File: src/rtl/intr_pkg.sv
`default_nettype none
// ============================================================================
// Module      : intr_pkg
// Description : Shared constants, sequencer state type and the one-hot to
//               index helper for the interrupt sequencer.
// Revision    : 1.0 - initial release
// ============================================================================
package intr_pkg;

    localparam int NUM_INTR    = 8;
    localparam int STACK_DEPTH = 8;
    localparam int IDX_W       = $clog2(NUM_INTR);

    typedef enum logic [1:0] {
        IDLE   = 2'd0,
        SAVE   = 2'd1,
        VECTOR = 2'd2,
        RETURN = 2'd3
    } intr_seq_state_t;

    // Binary index of the set bit of a one-hot vector (0 when the vector is 0).
    function automatic logic [IDX_W-1:0] onehot_to_idx(input logic [NUM_INTR-1:0] onehot);
        logic [IDX_W-1:0] idx;
        idx = '0;
        for (int i = 0; i < NUM_INTR; i++) begin
            if (onehot[i]) begin
                idx = idx | IDX_W'(i);
            end
        end
        return idx;
    endfunction

endpackage : intr_pkg
`default_nettype wire

File: src/rtl/ret_stack.sv
`default_nettype none
// ============================================================================
// Module      : ret_stack
// Description : LIFO of return addresses. Only the pointer is reset; the
//               storage array keeps whatever it held.
// Revision    : 1.0 - initial release
// ============================================================================
module ret_stack
    import intr_pkg::*;
#(
    parameter  int DEPTH  = STACK_DEPTH,
    parameter  int WIDTH  = 10,
    localparam int LVL_W  = $clog2(DEPTH + 1),
    localparam int ADDR_W = $clog2(DEPTH)
) (
    input  logic             clk,
    input  logic             reset,
    input  logic             push,
    input  logic             pop,
    input  logic [WIDTH-1:0] wdata,
    output logic [WIDTH-1:0] rdata,
    output logic             full,
    output logic             empty,
    output logic [LVL_W-1:0] level
);

    logic [LVL_W-1:0] ptr_q;
    logic [LVL_W-1:0] ptr_d;
    logic [WIDTH-1:0] mem_q [DEPTH];

    assign full  = (ptr_q == LVL_W'(DEPTH));
    assign empty = (ptr_q == '0);
    assign level = ptr_q;
    // Top of stack is the entry just below the pointer; read as 0 when empty.
    assign rdata = empty ? '0 : mem_q[ADDR_W'(ptr_q - LVL_W'(1))];

    // Pointer update; pushes into a full stack and pops from an empty one are ignored.
    always_comb begin
        ptr_d = ptr_q;
        if (push && !full) begin
            ptr_d = ptr_q + LVL_W'(1);
        end else if (pop && !empty) begin
            ptr_d = ptr_q - LVL_W'(1);
        end
    end

    // Pointer register, cleared by the asynchronous active-low reset.
    always_ff @(posedge clk or negedge reset) begin
        if (!reset) begin
            ptr_q <= '0;
        end else begin
            ptr_q <= ptr_d;
        end
    end

    // Storage write at the current pointer; storage is intentionally not reset.
    always_ff @(posedge clk) begin
        if (push && !full) begin
            mem_q[ADDR_W'(ptr_q)] <= wdata;
        end
    end

endmodule : ret_stack
`default_nettype wire

File: src/rtl/intr_sequencer.sv
`default_nettype none
// ============================================================================
// Module      : intr_sequencer
// Description : Decides at instruction boundaries whether to enter an
//               interrupt, saves/restores the return PC on a return stack and
//               pulses call_intr / s_return_intr / pc_load.
// Revision    : 1.0 - initial release
// ============================================================================
module intr_sequencer
    import intr_pkg::*;
#(
    parameter int              PC_W     = 10,
    parameter logic [PC_W-1:0] VEC_BASE = 10'h3F8
) (
    input  logic                clk,
    input  logic                reset,
    input  logic [NUM_INTR-1:0] min_bit_s,
    input  logic [NUM_INTR-1:0] min_bit_a,
    input  logic                intr_enable,
    input  logic                instr_boundary,
    input  logic [PC_W-1:0]     pc_current,
    input  logic                reti,
    output logic [NUM_INTR-1:0] call_intr,
    output logic [NUM_INTR-1:0] s_return_intr,
    output logic                pc_load,
    output logic [PC_W-1:0]     pc_next,
    output logic                stall,
    output logic [3:0]          nest_level,
    output logic                stack_err
);

    intr_seq_state_t     state_q, state_d;
    logic [NUM_INTR-1:0] cur_line_q, cur_line_d;
    logic [NUM_INTR-1:0] ret_line_q, ret_line_d;
    logic [PC_W-1:0]     save_pc_q, save_pc_d;
    logic                stack_err_q, stack_err_d;

    logic                stk_push;
    logic                stk_pop;
    logic                stk_full;
    logic                stk_empty;
    logic [PC_W-1:0]     stk_top;
    logic [3:0]          stk_level;
    logic                accept_req;
    logic [PC_W-1:0]     vector_addr;

    ret_stack #(
        .DEPTH (STACK_DEPTH),
        .WIDTH (PC_W)
    ) u_ret_stack (
        .clk   (clk),
        .reset (reset),
        .push  (stk_push),
        .pop   (stk_pop),
        .wdata (save_pc_q),
        .rdata (stk_top),
        .full  (stk_full),
        .empty (stk_empty),
        .level (stk_level)
    );

    // A request wins only if it is strictly higher priority (numerically smaller one-hot)
    // than the line already in service; equal priority never preempts.
    assign accept_req = intr_enable && instr_boundary && (min_bit_s != '0) &&
                        ((min_bit_a == '0) || (min_bit_s < min_bit_a));

    assign vector_addr = {VEC_BASE[PC_W-1:3], onehot_to_idx(cur_line_q)};

    // Next-state logic: reti has priority over an accept in IDLE.
    always_comb begin
        state_d     = state_q;
        cur_line_d  = cur_line_q;
        ret_line_d  = ret_line_q;
        save_pc_d   = save_pc_q;
        stack_err_d = stack_err_q;
        stk_push    = 1'b0;
        stk_pop     = 1'b0;
        case (state_q)
            IDLE: begin
                if (reti) begin
                    state_d    = RETURN;
                    ret_line_d = min_bit_a;
                end else if (accept_req) begin
                    if (stk_full) begin
                        stack_err_d = 1'b1;
                    end else begin
                        state_d    = SAVE;
                        cur_line_d = min_bit_s;
                        save_pc_d  = pc_current;
                    end
                end
            end
            SAVE: begin
                stk_push = 1'b1;
                state_d  = VECTOR;
            end
            VECTOR: begin
                state_d = IDLE;
            end
            RETURN: begin
                if (stk_empty) begin
                    stack_err_d = 1'b1;
                end else begin
                    stk_pop = 1'b1;
                end
                state_d = IDLE;
            end
            default: begin
                state_d = IDLE;
            end
        endcase
    end

    // Outputs decoded purely from state and registers, so no input reaches them combinationally.
    always_comb begin
        call_intr     = '0;
        s_return_intr = '0;
        pc_load       = 1'b0;
        pc_next       = '0;
        case (state_q)
            VECTOR: begin
                call_intr = cur_line_q;
                pc_load   = 1'b1;
                pc_next   = vector_addr;
            end
            RETURN: begin
                if (!stk_empty) begin
                    s_return_intr = ret_line_q;
                    pc_load       = 1'b1;
                    pc_next       = stk_top;
                end
            end
            default: begin
                call_intr = '0;
            end
        endcase
    end

    assign stall      = (state_q != IDLE);
    assign nest_level = stk_level;
    assign stack_err  = stack_err_q;

    // State and context registers; reset abandons any sequence in flight.
    always_ff @(posedge clk or negedge reset) begin
        if (!reset) begin
            state_q     <= IDLE;
            cur_line_q  <= '0;
            ret_line_q  <= '0;
            save_pc_q   <= '0;
            stack_err_q <= 1'b0;
        end else begin
            state_q     <= state_d;
            cur_line_q  <= cur_line_d;
            ret_line_q  <= ret_line_d;
            save_pc_q   <= save_pc_d;
            stack_err_q <= stack_err_d;
        end
    end

endmodule : intr_sequencer
`default_nettype wire

File: config.mk
export PLATFORM = asap7
export DESIGN_NAME = intr_sequencer
export DESIGN_NICKNAME = d
export VERILOG_FILES = /design/src/rtl/intr_pkg.sv /design/src/rtl/ret_stack.sv /design/src/rtl/intr_sequencer.sv
export SDC_FILE = /design/constraint.sdc
export NUM_CORES = 1
export LEC_CHECK = 0
export BUFFER_PORTS_ARGS = -buffer_cell BUFx2_ASAP7_75t_R
export CORE_AREA = 1 1 14.6 12.1
export CORNER = BC
export CTS_BUF_LIST = BUFx16f_ASAP7_75t_R
export CTS_CLUSTER_SIZE = 40
export DETAILED_ROUTE_END_ITERATION = 8
export DIE_AREA = 0 0 15.6 13.1
export GPL_TIMING_DRIVEN = 0
export PLACE_DENSITY = 0.81
export SLEW_MARGIN = 20
export SYNTH_ARGS = -nofsm -noshare
export SYNTH_HDL_FRONTEND = slang
export SYNTH_HIERARCHICAL = 1
export SYNTH_MINIMUM_KEEP_SIZE = 0
export SYNTH_SLANG_ARGS = --single-unit
export TNS_END_PERCENT = 5
File: constraint.sdc
# times in ps, capacitances in fF
create_clock -name clk -period 280 [get_ports clk]
set_input_delay 84 -clock clk [delete_from_list [all_inputs] [get_ports clk]]
set_output_delay 84 -clock clk [all_outputs]
set_load 1 [all_outputs]
======== Word level (Yosys, flattened, before mapping) ========
Memories as Yosys holds them, arrays and structs flattened.
Index checks and enable logic that the tools add are counted.
word-level totals
  RAM bits ................................ 80
  flip-flop bits (word level) ............. 33
  input port bits ......................... 31
  logic and storage cells ................. 71
  output and inout bits ................... 33
  memories ................................ 1
operators by class
  eq/ne operators ......................... 10
  bitwise operators ....................... 2
  order comparisons ....................... 1
  add/sub/neg operators ................... 2
  reductions and logical operators ........ 20
  multiplexer cells ....................... 29
memory list
  memory             depth  bits a word  read ports  clocked after memory_dff  write ports  line             RTL
  u_ret_stack.mem_q  8      10           1           0                         1            ret_stack.sv:29  logic [WIDTH-1:0] mem_q [DEPTH];
operator list
  kind                   count
  $mux W8                3
  $pmux W10 S2           1
  $mux W3                4
  $mux W1                10
  $mux W10               1
  $mux W2                5
  $logic_not A8 Y1       1
  $lt A8 B8 Y1           1
  $mux W4                2
  $reduce_bool A8 Y1     1
  $ne A2 B2 Y1 const B   3
  $ne A3 B3 Y1 const B   2
  $pmux W2 S3            1
  $reduce_bool A2 Y1     3
  $logic_and A1 B1 Y1    5
  $reduce_and A5 Y1      1
  $add A4 B1 Y4 const B  1
  $eq A2 B2 Y1 const B   2
  $eq A4 B4 Y1 const B   1
  $logic_not A4 Y1       1
  $pmux W1 S2            2
  $reduce_and A2 Y1      2
  $reduce_and A4 Y1      1
  $sub A4 B1 Y4 const B  1
  7 further kinds        9

======== Logic depth before layout (Yosys ltp) ========
Gate-level depths: netlist of run 1.
  word-level depth ........................ 8
  depth in mapped cells ................... 9
  gate-level depth less buffers ........... 7

======== Modules after synthesis ========
The synthesis of run 1 kept the hierarchy.
by module, submodules not included
  module          sequential area each (um^2)  cells an instance  area each (um^2)  instances
  ret_stack       24.844                       445                59.136            1
  intr_sequencer  10.993                       207                27.892            1

======== Worst setup path after synthesis of run 1 ========
OpenSTA, ideal clock, no wires.
  path kind ............................... input to register
  from .................................... input port min_bit_s[4]
  to ...................................... register save_pc_q[1]
  path slack .............................. 22.8 ps
  setup time .............................. 15.6 ps
  required time ........................... 264.4 ps
  cell stages on the path ................. 8
  buffers on the path ..................... 2
  arrival ................................. 241.7 ps
  cell sequence ........................... OR4x1 OR5x1 AND3x2 AND5x1 OA211x2 BUFx12f BUFx12f OAI22x1
between the ends
  cells in the longest elaborated chain, start to end .. 4
  elaborated cells on any way between the ends .. 6
  those cells by class .................... order compare: 1; reduce/logical: 5
RTL lines
  item                                                              line                                        RTL
  start: declaration                                                intr_sequencer.sv:17                        input logic [NUM_INTR-1:0] min_bit_s,
  $lt A8 B8 Y1 / $reduce_bool A8 Y1 (equally long branches)         intr_sequencer.sv:65, intr_sequencer.sv:64
  $logic_or A1 B1 Y1 / $logic_and A1 B1 Y1 (equally long branches)  intr_sequencer.sv:65, intr_sequencer.sv:64
  $logic_and A1 B1 Y1 *                                             intr_sequencer.sv:64                        assign accept_req = intr_enable && instr_boundary && (min_bit_s != '0) &&
  $reduce_and A4 Y1 (no source line) *                              -
  end signal: assignment                                            intr_sequencer.sv:155                       save_pc_q <= save_pc_d;
  end: declaration                                                  intr_sequencer.sv:35                        logic [PC_W-1:0] save_pc_q, save_pc_d;
Mark *: on every way between the ends. The rest lies on a longest branch, timed or not.
A chain may end at the register's enable or synchronous reset.

======== Worst setup path in the final report of run 1 ========
  from .................................... register u_ret_stack.ptr_q[0], in the netlist u_ret_stack/level[0]
  to ...................................... output port pc_next[5]
between the ends
  cells in the longest elaborated chain, start to end .. 4
  elaborated cells on any way between the ends .. 5
  those cells by class .................... add/sub: 1; mux: 2; reduce/logical: 1; memory: 1
RTL lines
  item                      line                   RTL
  start: declaration        ret_stack.sv:27        logic [LVL_W-1:0] ptr_q;
  start signal: assignment  ret_stack.sv:52        ptr_q <= ptr_d;
  $sub A4 B1 Y4             ret_stack.sv:35        assign rdata = empty ? '0 : mem_q[ADDR_W'(ptr_q - LVL_W'(1))];
  $mem_v2 Z8 W10            -
  net stk_top[5]            intr_sequencer.sv:42   logic [PC_W-1:0] stk_top;
  $mux W10                  intr_sequencer.sv:127  if (!stk_empty) begin
  $pmux W10 S2              intr_sequencer.sv:120  case (state_q)
  end: declaration          intr_sequencer.sv:26   output logic [PC_W-1:0] pc_next,
The timed path passes the listed nets, and every way through them passes these cells.

==> flow_summary.ini, run 1 <==
[worst_hold_path]
worst_hold_path.num_cells = 1
worstHoldPathType = flip-flop to flip-flop

[flow_run]
max_cap_viol_count = 0

[power_and_ir_drop]
power_frac_seq_pct = 34.9
p_switching_mw = 1.34
power.density_nw_per_um2 = 37800
p_clk_share_pct = 22.5
ir_worst_vdd_v = 0.0128
p_total_mw = 3.91
p_comb_share_pct = 42.6
power.leakage_nw = 63.7
internal-power_mw = 2.57
swShare_pct = 34.3

[placement]
dp.final_hpwl_um = 1330
count_of_buffers_inserted_at_the_top_level_ports = 63
gp_routability_congestion = 0.601
postPlaceCellArea_um2 = 95.3
pre_cts_ws_ps = -0.359
numPlacedInstances = 826

[grt]
grt_pass1_vias = 5935
grt_first_pass_wirelength_um = 2880
grt_overflow_total = 0
grt_usage_pct = 11.0
maximum_number_of_pins_on_one_net_before_global_route_repair = 34

[critical_path]
path_class = flip-flop to output port
worst_setup_path_end_kind = output port
cp-start-kind = flip-flop
worst_path_most_repeated_cell = BUFx6f_ASAP7_75t_R
critical_path.slowest_cell = DFFASRHQNx1_ASAP7_75t_R
path_buf_inv = 3
worstSetupPathDepth = 8
crit_fanout = 7
worst_ep_arrival_time_ps = 241
worstRegToRegCells = 9
path_cells = BUFx6f, BUFx6f, AND2x2, AO21x1, OA222x2, OAI21x1, OA21x2, BUFx3
cp_data_required_time_ps = 196
cp_top_family = compound AO/OA/AOI/OAI gates
worst_path_largest_cell_delay_ps = 58

[timing]
final.setup_skew_ps = 10.6
totalNegativeSetupSlack_ps = -602
maxClockFrequency_mhz = 3080
timing.final.setup_violations = 27
fin_crit_ps = 325
worst_slew_margin_rel_pct = 65.6
finalMaxSlewViolations = 0
hold_viol = 0
post-route-period-util_pct = 116
max_slew.worst_pin.slew_ps = 110
grt_setup_unrepaired = true
post-route-worst-setup-slack_ps = -44.9

[drt]
viasPerCell = 7.34
wl_per_cell_um = 2.05
drc_errors = 0
m4WireLength_um = 198
drt_first_iter_violations = 128
m3_wirelength_um = 852
routedLengthm2_um = 658
first_pass_iters = 4
routed-via-count = 6345
postRouteWirelength_um = 1770
drtAntennaViolNets = 0

[yosys]
synth_cell_type_count = 40
synth_cells = 652
yosysWarningCount = 33
post_synth.cell_area_avg_um2 = 0.133
ys_async_rst_share_pct = 29.2
ys_dominant_reg_cell = DFFHQNx1_ASAP7_75t_R
syn_area_um2 = 87.0
synth_seq_area_share_pct = 41.2
yosys_register_bits = 113

[cts]
clk_latency_ps = 51
h-tree-depth = 4
clock_path_buffers = 2
number_of_clock_sinks = 113
cts_hold_buf = 0
cts_tree = built
clkSlewWorstSetupHoldPaths_ps = 9
cts_buffers = 17
ctsRootBufferMaster = BUFx16f_ASAP7_75t_R

[status]
failed_checks = setup timing
status = finished, violations left

[floorplan]
io-pin-count = 64
start_util_pct = 59.5
die_w_um = 15.6
core-area_um2 = 146
chipHeight_um = 13.1
die_footprint_um2 = 204
num_rows = 40

[finish]
finish.cell_count_without_fillers = 864
drive_above_1_share_pct = 37.6
insertedDiodeCount = 0
design_area_um2 = 103
layout.nets = 802
layout_area_growth_over_synthesis_pct = 18.9
-- synth_stat cells (2+ instances only) --
cell type                instances  area (µm²)
AND2x2_ASAP7_75t_R              16        1.40
AND3x1_ASAP7_75t_R               5       0.437
AND4x1_ASAP7_75t_R               5       0.510
AO21x1_ASAP7_75t_R              42        3.67
AO21x2_ASAP7_75t_R              10        1.02
AOI221x1_ASAP7_75t_R             2       0.408
BUFx12f_ASAP7_75t_R              4        1.05
BUFx2_ASAP7_75t_R               36        2.62
BUFx3_ASAP7_75t_R               12        1.05
BUFx6f_ASAP7_75t_R               4       0.583
DFFASRHQNx1_ASAP7_75t_R         33        12.5
DFFHQNx1_ASAP7_75t_R            80        23.3
INVx1_ASAP7_75t_R               62        2.71
INVx2_ASAP7_75t_R                3       0.175
NAND2x1_ASAP7_75t_R             92        8.05
NOR2x1_ASAP7_75t_R              49        4.29
OA211x2_ASAP7_75t_R             23        2.68
OA21x2_ASAP7_75t_R              50        5.10
OA222x2_ASAP7_75t_R             10        1.75
OAI21x1_ASAP7_75t_R             41        4.78
OAI22x1_ASAP7_75t_R             21        3.06
OR2x2_ASAP7_75t_R                3       0.262
OR3x1_ASAP7_75t_R               14        1.22
OR3x4_ASAP7_75t_R                9        1.18
OR4x1_ASAP7_75t_R                5       0.510
OR5x1_ASAP7_75t_R                2       0.233
TIEHIx1_ASAP7_75t_R              2      0.0875
XNOR2x2_ASAP7_75t_R              5       0.802
-- cell usage in the layout, fill, tap and decap left out, types with 5 or more instances in the layout --
cell type / count
OA21x2_ASAP7_75t_R: 50
OR3x1_ASAP7_75t_R: 14
NAND2x1_ASAP7_75t_R: 90
BUFx16f_ASAP7_75t_R: 17
TIEHIx1_ASAP7_75t_R: 33
DFFHQNx1_ASAP7_75t_R: 80
AND3x1_ASAP7_75t_R: 5
OAI22x1_ASAP7_75t_R: 21
AND4x1_ASAP7_75t_R: 5
DFFASRHQNx1_ASAP7_75t_R: 33
BUFx2_ASAP7_75t_R: 76
NOR2x1_ASAP7_75t_R: 49
BUFx6f_ASAP7_75t_R: 14
OAI21x1_ASAP7_75t_R: 41
INVx1_ASAP7_75t_R: 63
AO21x2_ASAP7_75t_R: 11
BUFx3_ASAP7_75t_R: 28
OA222x2_ASAP7_75t_R: 10
INVx2_ASAP7_75t_R: 12
AND2x2_ASAP7_75t_R: 15
XNOR2x2_ASAP7_75t_R: 5
AO21x1_ASAP7_75t_R: 41
OA211x2_ASAP7_75t_R: 23
OR3x4_ASAP7_75t_R: 9
OR4x1_ASAP7_75t_R: 5
-- sequential cells by signal, summed over array words and instances, names as in the netlist --
register / count
u_ret_stack/mem_q: 80
u_ret_stack/level: 4
save_pc_q: 10
cur_line_q: 8
state_q: 2
stack_err: 1
ret_line_q: 8
-- cell type report --
type	count	area, µm²
clock inverter	15	0.933
tap	80	2.33
clock buffer	17	5.45
buffer	57	5.98
multi-input combinational	415	43.0
tie	33	1.44
fill	712	42.9
timing repair buffer	69	5.57
sequential	113	35.8
inverter	65	2.92
-- worst reg2reg max path, delay by kind of cell (launching register included) --
kind / cells / stage delay [ps]
flops: 1 / 57
simple gates: 3 / 60
buf+inv: 4 / 68
compound gates: 2 / 41
-- per-stage QoR --
step | util, % | hold slack, ps
floorplan | - | 33.7
global placement | 65.1 | 34.4
detailed placement | 65.1 | 34.7
CTS | 70.6 | 34.9
global route | 70.7 | 35.6
finish | 70.7 | 34.8
-- layer usage --
metal / GRT usage [%] / up-vias / share of wire [%]
M7: 0 / - / 0
M5: 3.11 / 0 / 3.2
M3: 22.0 / 451 / 48
M2: 25.5 / 3437 / 37
M4: 3.49 / 62 / 11
M1: - / 2395 / -
M6: 0 / 0 / 0
-- path summary, 6_finish.rpt --
path	startpoint	slack, ps	end
min in group asynchronous	reset	54	ret_line_q[0]
max	u_ret_stack/level[0]	-45	pc_next[5]
min	u_ret_stack/mem_q[1][1]	35	u_ret_stack/mem_q[1][1]
max in group asynchronous	reset	199	ret_line_q[6]
max reg2reg	u_ret_stack/level[0]	31	save_pc_q[4]
min reg2reg	u_ret_stack/mem_q[1][1]	35	u_ret_stack/mem_q[1][1]
-- power groups by stage --
| stage | sequential (mW) | clock, mW | combinational, mW |
|---|---|---|---|
| floorplan | 1.35 | 0 | 1.35 |
| global placement | 1.37 | 0 | 1.54 |
| detailed placement | 1.37 | 0 | 1.56 |
| CTS | 1.36 | 0.880 | 1.65 |
| global route | 1.38 | 0.904 | 1.73 |
| finish | 1.36 | 0.880 | 1.66 |
-- logic make-up after synthesis --
group / Yosys count / synth area share, %
AND/OR/NAND/NOR: 206 / 21.6
other: 2 / 0.101
adder cells (fa/ha/maj): 1 / 0.151
flip-flops: 113 / 41.2
buffers and inverters: 122 / 9.55
XOR/XNOR: 6 / 1.11
AO/OA/AOI/OAI: 202 / 26.3
-- timing repair --
| action | 4_1_cts | 5_1_grt |
|---|---|---|
| setup buffers | 5 | 0 |
| cloned | 1 | 0 |
| pin swaps | 9 | 1 |
| gates resized for setup | 43 | 5 |
| setup endpoints to repair | 27 | 27 |
(Power assumes the default switching activity.)
==> run 2: changes to the inputs <==
BUFFER_PORTS_ARGS = unset   (was -buffer_cell BUFx2_ASAP7_75t_R)
CORE_AREA = 1 1 18.8 10.2   (was 1 1 14.6 12.1)
DIE_AREA = 0 0 19.8 11.2   (was 0 0 15.6 13.1)
DONT_BUFFER_PORTS = 1   (was unset)
PLACE_DENSITY = 0.73   (was 0.81)
==> run 2 against run 1 <==
The flow still finishes with violations (setup timing). Total power decreased by 0.16%. Flip-flop and latch count did not move. Highest routed layer unchanged. First-iteration DRC count down 13%. Clock power increased by 1%. Routed wire length is 11% higher. Critical path depth fell by 1. Cell area shrank 4.5%. Largest cell class unchanged. Worst setup slack better by 18 ps. Critical path type unchanged. Sequential share of layout area up 1.6 points. Global-route usage is 0.087 points lower. Register-to-register slack gained 6 ps. Via count decreased by 1.4%.
==> flow_summary.ini, run 2 (synthesis results as in run 1) <==
[finish]
registers.top_by_ff_count = u_ret_stack/mem_q
largest_reg_flops = 80
finish.cell_count_without_fillers = 790
final.fill_count = 782
drive_above_1_share_pct = 32.7
layout.nets = 742
mostFrequentLayoutCells = NAND2x1_ASAP7_75t_R, DFFHQNx1_ASAP7_75t_R, INVx1_ASAP7_75t_R
layout.area.seq_um2 = 35.8
insertedDiodeCount = 0
layout.cells.most_common = NAND2x1_ASAP7_75t_R
finalCoreUtilization_pct = 62.4
multi_input_area_um2 = 43.0
layout_area_growth_over_synthesis_pct = 13.6
largest_registers = u_ret_stack/mem_q: 80 flops, save_pc_q: 10 flops

[critical_path]
cp-start-kind = flip-flop
reg2reg_slack_ps = 37
crit-reg2reg-capture = u_ret_stack/mem_q[5][7]
crit_fanout = 10
cp_data_required_time_ps = 196
worstRegToRegCells = 9
worst_setup_path_end_kind = output port
worst_ep_arrival_time_ps = 223
path_class = flip-flop to output port
regToRegStartpoint = state_q[0]

[drt]
m4WireLength_um = 274
viasPerCell = 7.92
drc_errors = 0
routed-via-count = 6259
m3_wirelength_um = 806
wl_per_cell_um = 2.48
drtAntennaViolNets = 0
first_pass_iters = 3
drt_first_iter_violations = 111
routedLengthm2_um = 808
postRouteWirelength_um = 1960

[placement]
count_of_buffers_inserted_at_the_top_level_ports = 0
numPlacedInstances = 749
dp.final_hpwl_um = 1430
gp_routability_congestion = 0.573

[floorplan]
chipHeight_um = 11.2
num_rows = 33
die_w_um = 19.8
die_footprint_um2 = 222
core-area_um2 = 158
start_util_pct = 55.0
io-pin-count = 64

[timing]
worst_slew_margin_rel_pct = 84.1
fin_crit_ps = 307
max_slew.worst_pin.slew_ps = 50.9
timing.final.setup_violations = 10
post-route-period-util_pct = 110
maxClockFrequency_mhz = 3260
hold_viol = 0
finalMaxSlewViolations = 0
post-route-worst-setup-slack_ps = -26.9
grt_setup_unrepaired = true
final.setup_skew_ps = 4.54

[power_and_ir_drop]
power.leakage_nw = 60.9
power.density_nw_per_um2 = 39500
ir_worst_vdd_v = 0.0136

[cts]
cts_hold_buf = 0
ctsRootBufferMaster = BUFx16f_ASAP7_75t_R
clkSlewWorstSetupHoldPaths_ps = 9
h-tree-depth = 4
cts_buffers = 17
clock_path_buffers = 2
cts_tree = built
clk_latency_ps = 47
number_of_clock_sinks = 113

[grt]
grt_usage_pct = 10.9
grt_overflow_total = 0
maximum_number_of_pins_on_one_net_before_global_route_repair = 34
grt_pass1_vias = 5480
grt_first_pass_wirelength_um = 2950

[status]
status = finished, violations left
failed_checks = setup timing

[flow_run]
max_cap_viol_count = 0

[worst_hold_path]
worstHoldPathType = primary input to asynchronous set/reset pin
## run 2: cell types whose count changed in the layout (fill, tap and decap cells not counted), sizes merged
cell  before  now
BUF      143   83
## run 2: worst max-delay path: stages, from the launching register on
cell	delay, ps
DFFASRHQNx1_ASAP7_75t_R	47
BUFx3_ASAP7_75t_R	20
BUFx6f_ASAP7_75t_R	14
BUFx6f_ASAP7_75t_R	15
OA211x2_ASAP7_75t_R	29
OAI21x1_ASAP7_75t_R	15
OAI21x1_ASAP7_75t_R	11
OA21x2_ASAP7_75t_R	19
## run 2: how the worst max path moves through the flow
stage,start,endpoint,slack [ps]
CTS,u_ret_stack/level[0],pc_next[8],-27
global placement,u_ret_stack/level[0],pc_next[3],2
finish,u_ret_stack/level[0],pc_next[3],-27
global route,u_ret_stack/level[0],pc_next[6],-29
detailed placement,u_ret_stack/level[0],pc_next[7],3
floorplan,min_bit_s[4],save_pc_q[1],23
## run 2: layout make-up
cell class,instances,area share (%)
inverter,65,2.97
clock buffer,17,5.52
sequential,113,36.3
clock inverter,15,0.988
tie,33,1.46
multi-input combinational,415,43.5
buffer,56,6.14
timing repair buffer,10,1.24
tap,66,1.95
## run 2: repair_timing
item	CTS	global route
setup buffers	7	1
cloned	1	1
hold endpoints to repair	0	0
pin swaps	9	8
endpoints found under the setup margin	19	23
resized for setup	30	10
## run 2: metal layers
layer / track usage [%] / vias to the layer above / share of wire [%]
M4: 3.51 / 77 / 14
M2: 29.3 / 3399 / 41
M6: 0 / 0 / 0
M1: - / 2275 / -
M5: 3.17 / 0 / 3.4
M7: 0 / - / 0
M3: 18.0 / 508 / 41
## run 2: per-stage QoR
stage	setup slack [ps]	cell area (µm²)	hold slack [ps]	TNS (ps)	power, mW
after floorplan	22.8	88.4	33.7	0	2.69
after global placement	2.11	90.3	34.4	0	2.87
after detailed placement	3.23	90.3	34.8	0	2.90
after CTS	-27.4	98.3	15.8	-262	3.86
after global routing	-29.2	98.8	18.4	-285	4.00
final	-26.9	98.8	18.5	-256	3.90
## run 2: where the power goes
| group | switching, mW | internal, mW | total, mW |
|---|---|---|---|
| Combinational | 0.807 | 0.843 | 1.65 |
| Clock | 0.316 | 0.573 | 0.889 |
| Sequential | 0.245 | 1.12 | 1.36 |
| Total | 1.37 | 2.53 | 3.90 |
==> run 3: changes to the inputs <==
ABC_AREA = 1   (was unset)
CORE_AREA = 1 1 19.6 10.6   (was 1 1 18.8 10.2)
DIE_AREA = 0 0 20.6 11.6   (was 0 0 19.8 11.2)
==> run 3 against run 2 <==
The run still ends with setup timing unresolved. Total power grew 2.2%. Routed wire length rose by 5.4%. Sequential share of layout area shrank 2.8 points. First-iteration DRC count grew 30%. Die area rose by 7.8%. Non-clock buffer count is 12 lower. Area after synthesis grew 9.8%. Via count rose by 5.8%. Global-route usage decreased by 0.20 points. Largest power group unchanged.
==> flow_summary.ini, run 3 <==
[status]
status = finished, violations left
failed_checks = setup timing

[yosys]
synth_cells = 764
netlist.area_leader.share_pct = 24.4
synth.largest_area_cell = DFFHQNx1_ASAP7_75t_R
yosys_register_bits = 113
synth_commonest_cells = NOR2x1_ASAP7_75t_R, INVx1_ASAP7_75t_R, NAND2x1_ASAP7_75t_R
post_synth.cell_area_avg_um2 = 0.125
ys_dominant_reg_cell = DFFHQNx1_ASAP7_75t_R
synth_seq_area_share_pct = 37.5
syn_area_um2 = 95.5
yosysWarningCount = 33
synth_cell_type_count = 33
synth_top_cells_by_area = DFFHQNx1_ASAP7_75t_R, DFFASRHQNx1_ASAP7_75t_R, NOR2x1_ASAP7_75t_R, NAND2x1_ASAP7_75t_R, AO21x1_ASAP7_75t_R
ys_async_rst_share_pct = 29.2
synth_most_common_cell = NOR2x1_ASAP7_75t_R

[critical_path]
worst_path_most_repeated_cell = BUFx6f_ASAP7_75t_R
path_cells = BUFx6f, NAND2x2, BUFx6f, XOR2x2, BUFx6f, OAI21x1, AOI21x1, AO32x1
crit_fanout = 6
cp_data_required_time_ps = 196
worst_path_largest_cell_delay_ps = 41
worst_setup_path_startpoint = u_ret_stack/level[1]
path_buf_inv = 3
worst_ep_arrival_time_ps = 244
critical_path.slowest_cell = DFFASRHQNx1_ASAP7_75t_R
worst_setup_path_end_kind = output port
regToRegStartpoint = u_ret_stack/level[0]
cp-start-kind = flip-flop
path_class = flip-flop to output port
cp_top_family = buffers and inverters

[cts]
clk_latency_ps = 48
clkSlewWorstSetupHoldPaths_ps = 9
cts_buffers = 17
cts_hold_buf = 0
clock_path_buffers = 2
h-tree-depth = 4
cts_tree = built
ctsRootBufferMaster = BUFx16f_ASAP7_75t_R
number_of_clock_sinks = 113

[power_and_ir_drop]
ir_worst_vdd_v = 0.0120
power.leakage_nw = 62.2
power.density_nw_per_um2 = 37300

[finish]
finish.cell_count_without_fillers = 909
largest_registers = u_ret_stack/mem_q: 80 flops, save_pc_q: 10 flops
final.fill_count = 849
layout.nets = 857
insertedDiodeCount = 0
layout.cells.most_common = NOR2x1_ASAP7_75t_R
layout_area_growth_over_synthesis_pct = 12.0
mostFrequentLayoutCells = NOR2x1_ASAP7_75t_R, INVx1_ASAP7_75t_R, NAND2x1_ASAP7_75t_R
finalCoreUtilization_pct = 61.1
design_area_um2 = 107
registers.top_by_ff_count = u_ret_stack/mem_q
drive_above_1_share_pct = 19.9
largest_reg_flops = 80

[drt]
drt_first_iter_violations = 144
viasPerCell = 7.29
wl_per_cell_um = 2.27
first_pass_iters = 4
postRouteWirelength_um = 2060
drtAntennaViolNets = 0
routed-via-count = 6625
drc_errors = 0

[floorplan]
num_rows = 35
core-area_um2 = 175
die_w_um = 20.6
chipHeight_um = 11.6
die_footprint_um2 = 239
io-pin-count = 64
start_util_pct = 54.6

[grt]
grt_pass1_vias = 6126
grt_usage_pct = 10.7
maximum_number_of_pins_on_one_net_before_global_route_repair = 34
m2_usage_pct = 29.2
grt_overflow_total = 0
grtUsagem3_pct = 17.3
grt_first_pass_wirelength_um = 3200
m4_usage_pct = 4.20
busiest_layer = M2

[timing]
timing.final.setup_violations = 11
post-route-worst-setup-slack_ps = -48.1
maxClockFrequency_mhz = 3050
hold_viol = 0
grt_setup_unrepaired = true
max_slew.worst_pin.slew_ps = 104
finalMaxSlewViolations = 0
fin_crit_ps = 328
worst_slew_margin_rel_pct = 67.6
worst_case_hold_slack_ps = 17.0
post-route-period-util_pct = 117
final.setup_skew_ps = 6.85

[flow_run]
max_cap_viol_count = 0

[worst_hold_path]
worstHoldPathType = primary input to asynchronous set/reset pin

[placement]
gp_routability_congestion = 0.592
postPlaceCellArea_um2 = 99.1
numPlacedInstances = 865
dp.final_hpwl_um = 1600
count_of_buffers_inserted_at_the_top_level_ports = 0
-- run 3: repair_timing --
action                     in CTS  in global routing
setup endpoints to repair      19                 16
pin swaps                       9                  4
setup buffers                   4                  6
gates resized for setup        16                  1
cloned                          2                  0
-- run 3: final timing paths --
| path | endpoint | slack, ps | depth (start not counted) |
|---|---|---|---|
| setup / recovery | pc_next[2] | -48 | 8 |
| hold / removal | cur_line_q[5] | 17 | 0 |
| setup reg to reg | save_pc_q[4] | 19 | 10 |
| hold reg to reg | stack_err | 38 | 1 |
| max in group asynchronous | save_pc_q[3] | 241 | 0 |
| min in group clk | save_pc_q[1] | 36 | 2 |
-- run 3: stage by stage --
| step | total power, mW | worst slack, ps | setup TNS, ps |
|---|---|---|---|
| 2_1_floorplan | 2.82 | 0.387 | 0 |
| 3_3_place_gp | 2.98 | -28.2 | -201 |
| 3_5_place_dp | 3.01 | -30.0 | -217 |
| 4_1_cts | 3.96 | -49.9 | -492 |
| 5_1_grt | 4.11 | -54.2 | -527 |
| 6_report | 3.99 | -48.1 | -461 |
-- run 3: area by class of cell --
| type | instances | area (µm²) | share of cell area, % |
|---|---|---|---|
| multi-input cells | 493 | 50.3 | 47.0 |
| flip-flops and latches | 113 | 35.8 | 33.5 |
| clock buffers | 17 | 5.45 | 5.10 |
| inverters | 113 | 5.23 | 4.89 |
| plain buffers | 43 | 4.62 | 4.32 |
| well taps | 70 | 2.04 | 1.91 |
| tie cells | 33 | 1.44 | 1.35 |
| repair buffers | 11 | 1.05 | 0.981 |
| clock inverters | 15 | 0.919 | 0.858 |
| repair inverters | 1 | 0.0583 | 0.0545 |
-- run 3: cell families (layout without fill, tap and decap cells) --
family	count (synthesis)	after routing	share of synthesized area [%]
AOI/OAI and AO/OA	207	207	23.0
and+or+nand+nor	273	273	27.2
xor gates and xnor gates	13	13	2.24
other	2	33	0.0916
buffers and inverters	156	200	9.95
DFF	113	113	37.5
-- run 3: power breakdown --
group	switching [mW]	total (mW)	internal [mW]
registers	0.187	1.31	1.12
clock network	0.312	0.884	0.572
logic	1.07	1.79	0.728
-- run 3: metal layers --
| layer | routed length (µm) | vias to the layer above |
|---|---|---|
| M7 | 0 | - |
| M6 | 0 | 0 |
| M5 | 49 | 0 |
| M4 | 298 | 61 |
| M3 | 810 | 490 |
| M2 | 902 | 3600 |
| M1 | - | 2474 |
